[config.mk]
export PLATFORM = asap7
export DESIGN_NAME = clk_gate_ctrl
export DESIGN_NICKNAME = d
export VERILOG_FILES = /design/src/rtl/clk_gate_ctrl.sv
export SDC_FILE = /design/constraint.sdc
export NUM_CORES = 1
export LEC_CHECK = 0
export BUFFER_PORTS_ARGS = -buffer_cell BUFx2_ASAP7_75t_R
export CAP_MARGIN = 20
export CORE_UTILIZATION = 47
export CORNER = BC
export DETAILED_ROUTE_END_ITERATION = 10
export PLACE_DENSITY = 0.74
export SYNTH_ARGS = -nofsm -noshare
export SYNTH_HDL_FRONTEND = slang
export SYNTH_SLANG_ARGS = --single-unit
[constraint.sdc]
# times in ps, capacitances in fF
create_clock -name clk_i -period 150 [get_ports clk_i]
set_input_delay 22.5 -clock clk_i [delete_from_list [all_inputs] [get_ports clk_i]]
set_output_delay 22.5 -clock clk_i [all_outputs]
set_load 2 [all_outputs]
[src/rtl/clk_gate_ctrl.sv]
// Sleep/wake controller producing the functional clock enable for the core gate.
// Runs on the free-running clock. Drains the bus before gating, then settles on wake.
module clk_gate_ctrl #(
  parameter int unsigned DrainCycles = 4,
  parameter int unsigned WakeCycles  = 2
) (
  input  logic       clk_i,
  input  logic       rst_i,
  input  logic       sleep_req_i,
  input  logic       busy_i,
  input  logic       irq_pending_i,
  input  logic       debug_req_i,
  output logic       clk_en_o,
  output logic       core_sleep_o,
  output logic       wake_o,
  output logic       abort_o,
  output logic [1:0] state_o
);

  localparam int unsigned MaxCycles =
    (DrainCycles > WakeCycles) ? DrainCycles : WakeCycles;
  localparam int unsigned CntW = $clog2(MaxCycles + 1);

  localparam logic [CntW-1:0] DrainLast = CntW'(DrainCycles - 1);
  localparam logic [CntW-1:0] WakeLast  = CntW'(WakeCycles - 1);
  localparam logic [CntW-1:0] CntOne    = CntW'(1);

  typedef enum logic [1:0] {
    RUN   = 2'd0,
    DRAIN = 2'd1,
    SLEEP = 2'd2,
    WAKE  = 2'd3
  } state_e;

  state_e          state;
  state_e          state_n;
  logic [CntW-1:0] cnt;
  logic [CntW-1:0] cnt_n;

  logic wake_src;
  logic clk_en_n;
  logic core_sleep_n;
  logic wake_n;
  logic abort_n;

  assign wake_src = irq_pending_i | debug_req_i;

  always_ff @(posedge clk_i or posedge rst_i) begin
    if (rst_i) begin
      state <= RUN;
      cnt   <= '0;
    end else begin
      state <= state_n;
      cnt   <= cnt_n;
    end
  end

  always_comb begin
    state_n = state;
    cnt_n   = cnt;
    wake_n  = 1'b0;
    abort_n = 1'b0;
    case (state)
      RUN: begin
        if (sleep_req_i && !wake_src) begin
          state_n = DRAIN;
          cnt_n   = '0;
        end
      end
      DRAIN: begin
        if (wake_src || !sleep_req_i) begin
          state_n = RUN;
          cnt_n   = '0;
          abort_n = 1'b1;
        end else if (busy_i) begin
          cnt_n = '0;
        end else if (cnt == DrainLast) begin
          state_n = SLEEP;
          cnt_n   = '0;
        end else begin
          cnt_n = cnt + CntOne;
        end
      end
      SLEEP: begin
        if (wake_src) begin
          state_n = WAKE;
          cnt_n   = '0;
        end
      end
      WAKE: begin
        if (cnt == WakeLast) begin
          state_n = RUN;
          cnt_n   = '0;
          wake_n  = 1'b1;
        end else begin
          cnt_n = cnt + CntOne;
        end
      end
      default: begin
        state_n = RUN;
        cnt_n   = '0;
      end
    endcase
    // Outputs follow the next state so they are registered alongside it.
    clk_en_n     = (state_n != SLEEP);
    core_sleep_n = (state_n == SLEEP) || (state_n == WAKE);
  end

  always_ff @(posedge clk_i or posedge rst_i) begin
    if (rst_i) begin
      clk_en_o     <= 1'b1;
      core_sleep_o <= 1'b0;
      wake_o       <= 1'b0;
      abort_o      <= 1'b0;
    end else begin
      clk_en_o     <= clk_en_n;
      core_sleep_o <= core_sleep_n;
      wake_o       <= wake_n;
      abort_o      <= abort_n;
    end
  end

  assign state_o = state;

endmodule

# Word level (Yosys, flattened, before mapping)
# Cells that the tools add are included.
[totals] wordCells=43 ff_bits=9
[classes] reduce_logical=7 addsub=1 n_eq_ne=10 n_mux=18 bitwise=1
[op_table] op="3-bit 2-to-1 mux" count=6
[op_table] op="2-bit 2-to-1 mux" count=6
[op_table] op="3-bit case mux with 4 select lines" count=1
[op_table] op="2-bit equality test (second input constant)" count=4
[op_table] op="2-bit case mux with 4 select lines" count=1
[op_table] op="2-bit inequality test (second input constant)" count=3
[op_table] op="1-bit 2-to-1 mux" count=4
[op_table] op="3-bit by 1-bit adder with 3-bit output (second input constant)" count=1
[op_table] op="3-bit by 1-bit equality test with 1-bit output (second input constant)" count=1
[op_table] op="3-bit by 2-bit equality test with 1-bit output (second input constant)" count=1
[op_table] op="2-bit by 1-bit equality test with 1-bit output (second input constant)" count=1
[op_table] op="1-bit zero test" count=2
[op_table] op="2-bit zero test" count=1
[op_table] op="1-bit logical OR" count=2
[op_table] op="2-bit AND reduction" count=1
[op_table] op="1-bit logical AND" count=1
[op_table] op="1-bit bitwise OR" count=1

# Longest topological paths before layout
# Gate-level depths: netlist of run 1.
[depth] ltp_word=7 ltp_mapped=5 depth_no_buf=4

# Least setup slack after synthesis of run 1
# Ideal clock, no wire load.
[synth_timing] kind="register to register" from="reg state[0] (netlist: state_o[0])" to="reg cnt[1]" setup_slack_ps=7.3 setup_time_ps=14.6 t_required_ps=135.4 arrival_time_ps=128.0 path_stages_with_launch=6 path_cell_list="DFFASRHQNx1 -> BUFx6f -> INVx2 -> AND5x2 -> OA211x2 -> OR3x1"
[synth_via] elab_chain_cells=3
[synth_lines] element="from (decl)" line_no="35" source="state_e state;"
[synth_lines] element="from (signal assigned)" line_no="53" source="state <= state_n;"
[synth_lines] element="2-bit equality test / 2-bit zero test (equally long branches)" line_no="63" source="case (state)"
[synth_lines] element="2-bit inequality test (no line)"
[synth_lines] element="2-bit AND reduction (no line)"
[synth_lines] element="to (signal assigned)" line_no="54" source="cnt <= cnt_n;"
[synth_lines] element="to (decl)" line_no="37" source="logic [CntW-1:0] cnt;"
# Parallel ways exist; a longest one is shown, timed or not.
# A chain may end at the register's enable or synchronous reset.

# Final worst setup path of run 1
[layout_timing] from="reg state[0] (netlist: state_o[0])" to="out state_o[0]"
[layout_rtl] element="to (decl)" line_no="17" source="output logic [1:0] state_o"
# No word-level cell between the ends.

==> metrics.txt, run 1 <==
sequential fraction of the synthesis area=slightly above 40%; Worst Path Arrival=approximately 130 ps; Reg clk slew, reported paths=12 ps; Die H=between 6 and 7 µm; leakage power=roughly 5.7 nW; post-detail-place hpwl=about 110 µm; first-pass GRT wire length=224 µm; CP bufs+invs=3; design area=roughly 10 µm²; Post-Place Setup Slack=0.139 ps; M4 wire len=between 10 and 15 µm; slowest CP cell=DFFASRHQNx1; PortBufs=11; multi-input combinational cell area=approximately 3.8 µm²; clk sink count=8; max incr delay on CP=a little under 60 ps; vias in the first global route=about 540; f_max=around 6600 MHz; row cnt=14; Tcrit/Tclk final=101%; min Tclk post-route=152 ps; WL final=approximately 130 µm; largest cells by area after synthesis=DFFASRHQNx1 40%, INVx1 5.2%, OA211x2 4.6%, OR3x1 4.6%, OA21x2 4.1%; clock tree buffer depth=2; Setup Viol. Count Final=4; Worst-Margin Slew=51.3 ps; synth warn=1; Worst Setup End Kind=primary output; Yosys top cell area share=40.2%; CTS tree=built; die area=around 36 µm²; total core area=14.9 µm²; Mapped Area=between 7 and 8 µm²; DRT iter0 DRCs=1; Final nets=89; drt drc=0; DR vias/cell=slightly above 5; Avg Cell Area, Syn=0.140 µm²; WL M3=about 64 µm; final setup margin=-1.95 ps; Fill cells=76; Post-Layout Cell Count=roughly 110; Root Driver=BUFx2; CTS buffer count=3; number of diodes=0; Slew Limit Fails=0; worst vdd ir=around 11 mV; top-count cell post-synth=INVx1; final hold vios=0; M2 Wirelength=approximately 47 µm; htree depth=1; delay-heaviest family, CP=flip-flops; status=complete, but fails checks; register bit count reported by yosys=8; Area Growth Syn to Fin=39.1%; largest fanout on the critical path=4; # IOs=12; GRT overflow=0; Pre-antenna DRT Iters=3; unrepaired setup endpoints after global routing=yes; area leader, netlist=DFFASRHQNx1; GPL Wtd Cong=0.514; CTS Hold Bufs=0; Yosys cell types=23; critical-path cell list=INVx2 -> BUFx6f -> BUFx6f; setup_tns=-5.95 ps; Placement Cell Area=between 9 and 10 µm²; Post-DRT Antenna Nets=0; WL/cell=approximately 1.2 µm; routed vias=about 570; Rel. slew slack=a little over four fifths; initial core utilization=approximately half; All-Layer GR Usage=just over 5%; worst min path class=in -> async; cell mode on critical path=BUFx6f; Setup CP Type=reg -> out; failing checks=setup timing; Worst-Skew Late Latency=~28 ps; share of layout cells above drive strength 1=between 40 and 50%; Async S/R FF share, synth=100%; Syn Inst Count=54; Power Density=slightly below 40,000 mW/mm²; Worst EP required=approximately 130 ps; storage element area=approximately 3 µm²; ys flop type=DFFASRHQNx1; most frequent cells after synthesis=9 x INVx1, 8 x DFFASRHQNx1, 4 x OR3x1; CP Launch Type=register; clock skew=about 1.6 ps; largest net degree at the start of global routing=9; dpl cells=105; maxcap violations=0; chip width=6.00 µm
## timing repair
action / in CTS / in global routing
resized for setup: 2 / 4
hold endpoints to repair: 0 / 0
setup buffers: 1 / 0
setup endpoints to repair: 2 / 7
pin swaps: 0 / 1
cloned: 0 / 0
## through the flow
step           utilization [%]  hold WS (ps)  power, mW
6_report                  70.4          3.74      0.409
5_1_grt                   70.4          3.55      0.424
4_1_cts                   69.1          4.42      0.399
3_5_place_dp              66.5          33.5      0.328
3_3_place_gp              66.5          33.1      0.327
2_1_floorplan                -          19.7      0.269
## cell usage in the layout (no fill, tap or decap), types with 2 or more instances in the layout
cell	count
BUFx2	13
INVx1	8
DFFASRHQNx1	8
TIEHIx1	8
BUFx3	6
OR3x1	4
BUFx6f	4
NOR2x1	3
OA21x2	3
OA211x2	3
INVx2	2
OR2x2	2
NAND2x1	2
AO21x1	2
AND4x1	2
AO221x1	2
## area by class of cell
cell class | count | share of cell area (%)
flip-flops and latches | 8 | 28.9
repair buffers | 20 | 17.5
multi-input cells | 32 | 35.9
clock buffers | 3 | 2.09
inverters | 10 | 4.45
tie cells | 8 | 3.34
well taps | 28 | 7.79
## where the power goes
part	internal [mW]	switching, mW
clock network	0.0268	0.0279
logic	0.128	0.113
registers	0.0931	0.0205
## state kept, by name (all words and copies together) (netlist names)
signal	cells
abort_o	1
clk_en_o	1
cnt	3
core_sleep_o	1
state_o	1
wake_o	1
## worst reg2reg max path: stages (launching register included)
cell	delay, ps
DFFASRHQNx1	57
NOR2x2	16
OA31x2	26
AO221x1	26
AO221x1	23
## cells by family after synthesis
logic type	synth area share, %
buf+inv	10.8
simple gates	24.8
other cells	0.580
compound gates	23.6
flops	40.2
## per-layer routing
metal / vias up / global-route usage (%) / part of all wire [%]
M1: 231 / - / -
M2: 293 / 9.54 / 35
M3: 33 / 10.1 / 48
M4: 8 / 2.05 / 10
M5: 0 / 3.85 / 5.2
M6: 0 / 0 / 0
M7: - / 0 / 0
## worst paths after layout
path | slack (ps) | cells past startpoint | to | from
hold / removal | 4 | 2 | state_o[0]$_DFF_PP0_ | rst_i
hold reg to reg | 54 | 2 | core_sleep_o$_DFF_PP0_ | core_sleep_o$_DFF_PP0_
setup / recovery | -2 | 3 | state_o[0] | state_o[0]$_DFF_PP0_
setup reg to reg | -1 | 4 | clk_en_o$_DFF_PP1_ | state_o[0]$_DFF_PP0_
min in group clk_i | 10 | 2 | abort_o$_DFF_PP0_ | sleep_req_i
max in group asynchronous | 119 | 2 | clk_en_o$_DFF_PP1_ | rst_i
Note: power is estimated with default switching activity, not from simulation.
==> run 2, diff against run 1 <==
- SETUP_SLACK_MARGIN: unset -> 15.0
==> metrics.txt, run 2 (synthesized netlist as in run 1, its figures left out) <==
max incr delay on CP=45 ps (-12 ps); WL final=128 µm (-4.5%); status=complete, no violations; Pre-antenna DRT Iters=2 (-1); DR vias/cell=5.25 (+1.2%); All-Layer GR Usage=5.25% (+0.086 points); max reg flops=3 (unchanged); DRT iter0 DRCs=6 (+5); min Tclk post-route=148 ps (-4.14 ps); f_max=6770 MHz (+2.8%); switching pwr=0.161 mW (-0.17%); Die H=6.00 µm (unchanged); final hold vios=0 (unchanged); Rel. slew slack=84.2% (+0.21 points); Worst Path Arrival=172 ps (+43 ps); Area Growth Syn to Fin=37.7%; CP bufs+invs=1 (-2); initial core utilization=50.6% (unchanged); CP Launch Type=register; Post-Layout Cell Count=109 (unchanged); Power Density=38,900 mW/mm² (-0.18%); number of diodes=0 (unchanged); clock skew=1.19 ps (-0.400 ps); multi-input combinational cell area=3.66 µm² (-2.7%); Setup CP Type=reg -> reg; Pint=0.243 mW (-1.8%); Reg clk slew, reported paths=11 ps (about the same); chip width=6.00 µm (unchanged); row cnt=14 (unchanged); WL M3=58 µm (-9.4%); unrepaired setup endpoints after global routing=yes; storage element area=3.03 µm² (unchanged); Worst Setup End Kind=register; total core area=14.9 µm² (unchanged); share of layout cells above drive strength 1=48.1% (+1.2 points); Final nets=89 (unchanged); slowest CP cell=DFFASRHQNx1; maxcap violations=0 (unchanged); Worst EP required=174 ps (+47 ps); GRT overflow=0 (unchanged); clock tree buffer depth=2 (unchanged); drt drc=0 (unchanged); vias in the first global route=564 (+5.4%); combinational share of power=60.0% (+1.1 points); # IOs=12 (unchanged); htree depth=1 (unchanged); clk sink count=8 (unchanged); Worst-Skew Late Latency=27 ps (about the same); Placement Cell Area=9.70 µm² (-2.2%); critical-path cell list=BUFx3 -> NOR2x2 -> OA31x2 -> AO221x1 -> AO221x1; sequential group share of total power=26.7% (-1.1 points); clock group share of total power=13.3% (about the same); worst vdd ir=12.2 mV (+15%); CTS tree=built; WL/cell=1.17 µm (-4.5%); M2 Wirelength=48 µm (+2.1%); Biggest register=cnt; die area=36.0 µm² (unchanged); post-detail-place hpwl=102 µm (-4.4%); largest fanout on the critical path=4 (unchanged); overall power=0.404 mW (-1.1%); first-pass GRT wire length=224 µm (unchanged); CTS Hold Bufs=0 (unchanged); cell mode on critical path=AO221x1; Root Driver=BUFx2; CTS buffer count=3 (unchanged); worst min path class=in -> async; leakage power=5.74 nW (+0.79%); delay-heaviest family, CP=compound AO/OA/AOI/OAI gates; Post-DRT Antenna Nets=0 (unchanged); dpl cells=102 (-2.9%); setup_tns=0 ps (+5.95 ps); Worst-Margin Slew=50.6 ps (-0.681 ps); largest net degree at the start of global routing=9 (unchanged); commonest non-fill, non-tap cell in the layout=BUFx2; commonest cells after routing, fill and taps aside=13 x BUFx2, 8 x DFFASRHQNx1, 8 x TIEHIx1; M4 wire len=13 µm (-7.1%); routed vias=572 (+1.2%); Fill cells=81 (+6.6%); design area=10.4 µm² (-0.97%); PortBufs=11 (unchanged); Slew Limit Fails=0 (unchanged); Setup Viol. Count Final=0 (-4); Tcrit/Tclk final=98.5% (-2.8 points); final cell utilization of the core=69.7% (-0.69 points); switching share of power=39.8% (+0.39 points); GPL Wtd Cong=0.491 (-4.5%)
## run 2: cell types whose count changed in the layout (fill, tap and decap cells not counted)
cell,before,now
BUFx3,6,7
BUFx6f,4,3
INVx5,0,1
AND3x2,0,1
AND3x4,1,0
INVx1,8,7
## run 2: area by class of cell
cell class | instances | area share (%)
Multi-Input combinational cell | 32 | 35.3
Tie cell | 8 | 3.37
Timing Repair Buffer | 20 | 17.1
Clock buffer | 3 | 2.11
Sequential cell | 8 | 29.2
Inverter | 10 | 5.06
Tap cell | 28 | 7.87
## run 2: power by group through the flow
stage | Combinational (mW) | Clock, mW | Sequential (mW)
after floorplan | 0.167 | 0 | 0.107
after global placement | 0.200 | 0 | 0.111
after detailed placement | 0.200 | 0 | 0.111
after CTS | 0.237 | 0.0542 | 0.108
after global routing | 0.254 | 0.0580 | 0.109
final | 0.242 | 0.0537 | 0.108
## run 2: path summary, 6_finish.rpt
check,start,end,slack (ps),depth (start not counted)
worst max-delay path,state_o[0]$_DFF_PP0_,clk_en_o$_DFF_PP1_,2,5
worst min-delay path,rst_i,cnt[0]$_DFFE_PP0P_,4,2
worst max register to register,state_o[0]$_DFF_PP0_,clk_en_o$_DFF_PP1_,2,5
worst min register to register,cnt[1]$_DFFE_PP0P_,core_sleep_o$_DFF_PP0_,54,2
max in group asynchronous,rst_i,clk_en_o$_DFF_PP1_,119,2
min in group clk_i,sleep_req_i,abort_o$_DFF_PP0_,12,2
## run 2: timing repair
action | in CTS | in global routing
setup buffers | 4 | 0
gates resized for setup | 3 | 3
endpoints found under the setup margin | 9 | 9
cloned | 0 | 0
pin swaps | 2 | 7
## run 2: per-stage QoR
step	worst slack, ps	hold slack (ps)
final	2.20	4.22
after floorplan	9.22	19.7
after global placement	0.963	32.7
after CTS	3.62	4.50
after detailed placement	-1.12	33.0
after global routing	-0.257	4.18
## run 2: layer usage
metal / vias to the layer above / share of wire [%] / global-route usage [%]
M7: - / 0 / 0
M6: 0 / 0 / 0
M5: 0 / 5.5 / 3.85
M4: 7 / 10 / 2.90
M3: 27 / 45 / 9.60
M2: 307 / 38 / 9.78
M1: 231 / - / -
==> run 3, diff against run 2 <==
--- a/config.mk
+++ b/config.mk
@@ -11,2 +11,3 @@
 export CORNER = BC
+export CTS_CLUSTER_DIAMETER = 20
 export DETAILED_ROUTE_END_ITERATION = 10
==> constraint.sdc (replaced) <==
# times in ps, capacitances in fF
create_clock -name clk_i -period 150 [get_ports clk_i]
set_input_delay 0 -clock clk_i [delete_from_list [all_inputs] [get_ports clk_i]]
set_output_delay 0 -clock clk_i [all_outputs]
set_load 2 [all_outputs]
==> metrics.txt, run 3 (synthesized netlist as in run 1, its figures left out) <==
die area=36.0 µm² (unchanged); unrepaired setup endpoints after global routing=yes; GPL Wtd Cong=0.492 (+0.37%); top routing layer in use=M5; Rel. slew slack=83.3% (-0.84 points); chip width=6.00 µm (unchanged); delay-heaviest family, CP=compound AO/OA/AOI/OAI gates; f_max=6820 MHz (+0.81%); Worst Path Arrival=171 ps (about the same); reg2reg start=state_o[0]$_DFF_PP0_; Setup CP Type=reg -> reg; switching share of power=39.7% (-0.17 points); CTS buffer count=3 (unchanged); Slew Limit Fails=0 (unchanged); total core area=14.9 µm² (unchanged); Placement Cell Area=9.70 µm² (unchanged); Root Driver=BUFx2; maxcap violations=0 (unchanged); slowest CP cell=DFFASRHQNx1; M4 wire len=12 µm (-7.7%); commonest cells after routing, fill and taps aside=17 x BUFx2, 10 x BUFx3, 8 x DFFASRHQNx1, 8 x TIEHIx1, 7 x INVx1; critical path launch point=state_o[0]$_DFF_PP0_; min-delay src=sleep_req_i; critical-path cell list=BUFx3 -> NOR2x2 -> OA31x2 -> AO221x1 -> AO221x1; largest fanout on the critical path=4 (unchanged); CP Launch Type=register; Hold Path Cell Cnt=3; Tcrit/Tclk final=97.7% (-0.79 points); vias in the first global route=587 (+4.1%); Setup Viol. Count Final=0 (unchanged); share of layout cells above drive strength 1=51.7% (+3.6 points); final cell utilization of the core=73.2% (+3.5 points); status=complete, but fails checks; drt drc=0 (unchanged); CTS tree=built; clock tree buffer depth=2 (unchanged); Power Density=39,100 mW/mm² (+0.42%); Final nets=95 (+6.7%); R2R cell count=5 (unchanged); htree depth=1 (unchanged); Reg clk slew, reported paths=12 ps (about the same); M2 Wirelength=52 µm (+8.3%); first-pass GRT wire length=247 µm (+10%); WHS=-0.401 ps (-4.62 ps); Worst Hold End=abort_o$_DFF_PP0_; Worst-Margin Slew=53.3 ps (+2.70 ps); worst reg2reg endpoint=clk_en_o$_DFF_PP1_; PortBufs=11 (unchanged); leakage power=6.18 nW (+7.7%); min Tclk post-route=147 ps (-1.19 ps); Post-DRT Antenna Nets=0 (unchanged); Biggest register=cnt; clk sink count=8 (unchanged); routed vias=616 (+7.7%); initial core utilization=50.6% (unchanged); max reg flops=3 (unchanged); final setup margin=3.39 ps (+1.19 ps); clock group share of total power=12.8% (-0.5 points); GRT overflow=0 (unchanged); final hold vios=1 (+1); design area=10.9 µm² (+5.1%); DR vias/cell=5.36 (+2.1%); Worst EP required=174 ps (about the same); Worst-Skew Late Latency=27 ps (about the same); Post-Place Setup Slack=-4.56 ps (-3.44 ps); post-detail-place hpwl=108 µm (+5.6%); cell mode on critical path=AO221x1; max incr delay on CP=45 ps (about the same); worst min path class=in -> reg; number of diodes=0 (unchanged); Die H=6.00 µm (unchanged); # IOs=12 (unchanged); clock skew=1.17 ps (-0.0269 ps); R2R Setup Slk=3 ps (about the same); DRT iter0 DRCs=9 (+3); WL final=141 µm (+10%); All-Layer GR Usage=5.48% (+0.23 points); WL/cell=1.23 µm (+4.4%); CP bufs+invs=1 (unchanged); Pint=0.257 mW (+5.8%); setup_tns=0 ps (unchanged); Pre-antenna DRT Iters=4 (+2); worst vdd ir=11.4 mV (-6.9%); sequential group share of total power=24.9% (-1.8 points); row cnt=14 (unchanged); Worst Setup End Kind=register; switching pwr=0.169 mW (+5.0%); Area Growth Syn to Fin=44.7%; largest net degree at the start of global routing=9 (unchanged); commonest non-fill, non-tap cell in the layout=BUFx2; dpl cells=102 (unchanged); failing checks=hold timing; Post-Layout Cell Count=115 (+5.5%); WL M3=69 µm (+19%); combinational share of power=62.3% (+2.3 points)
## run 3: cell count changes in the layout (fill, tap and decap cells not counted)
cell    previous run  this run
AND3x2             1         0
AND3x4             0         1
BUFx2             13        17
BUFx3              7        10
BUFx6f             3         2
INVx2              2         1
INVx3              0         1
## run 3: per-layer routing
layer  global-route usage [%]  vias up
M3                       10.8       35
M5                       3.10        0
M6                          0        0
M4                       2.29       10
M1                          -      243
M2                       10.7      328
M7                          0        -
## run 3: worst min-delay path: stages
cell	delay (ps)
BUFx2	10
BUFx2	16
AOI211x1	13
## run 3: how the worst max path moves through the flow
stage	slack [ps]	endpoint	cells past startpoint
5_1_grt	0.5	clk_en_o$_DFF_PP1_	5
4_1_cts	4	clk_en_o$_DFF_PP1_	5
3_5_place_dp	-5	cnt[1]$_DFFE_PP0P_	5
6_report	3	clk_en_o$_DFF_PP1_	5
2_1_floorplan	9	clk_en_o$_DFF_PP1_	4
3_3_place_gp	-2	cnt[1]$_DFFE_PP0P_	5
## run 3: layout make-up
class	instances	area [µm²]
tie	8	0.350
tap	28	0.816
clock buffer	3	0.219
inverter	10	0.539
sequential	8	3.03
fill	75	3.99
timing repair buffer	26	2.19
multi-input combinational	32	3.76
## run 3: power by group through the flow
stage | clock (mW) | sequential, mW | combinational [mW]
2_1_floorplan | 0 | 0.107 | 0.167
3_3_place_gp | 0 | 0.113 | 0.206
3_5_place_dp | 0 | 0.113 | 0.206
4_1_cts | 0.0542 | 0.108 | 0.246
5_1_grt | 0.0571 | 0.107 | 0.276
6_report | 0.0547 | 0.106 | 0.266
## run 3: what timing repair did
item	in CTS	in global routing
hold buffers	3	0
pin swaps	6	6
setup endpoints to repair	6	8
resized for setup	1	4
setup buffers	5	2
endpoints found under the hold margin	9	0
## run 3: stage by stage
step	total power, mW	hold WS [ps]
detailed placement	0.319	10.7
global placement	0.319	10.3
CTS	0.409	0.148
global route	0.440	0.881
finish	0.426	-0.401
floorplan	0.274	-2.78
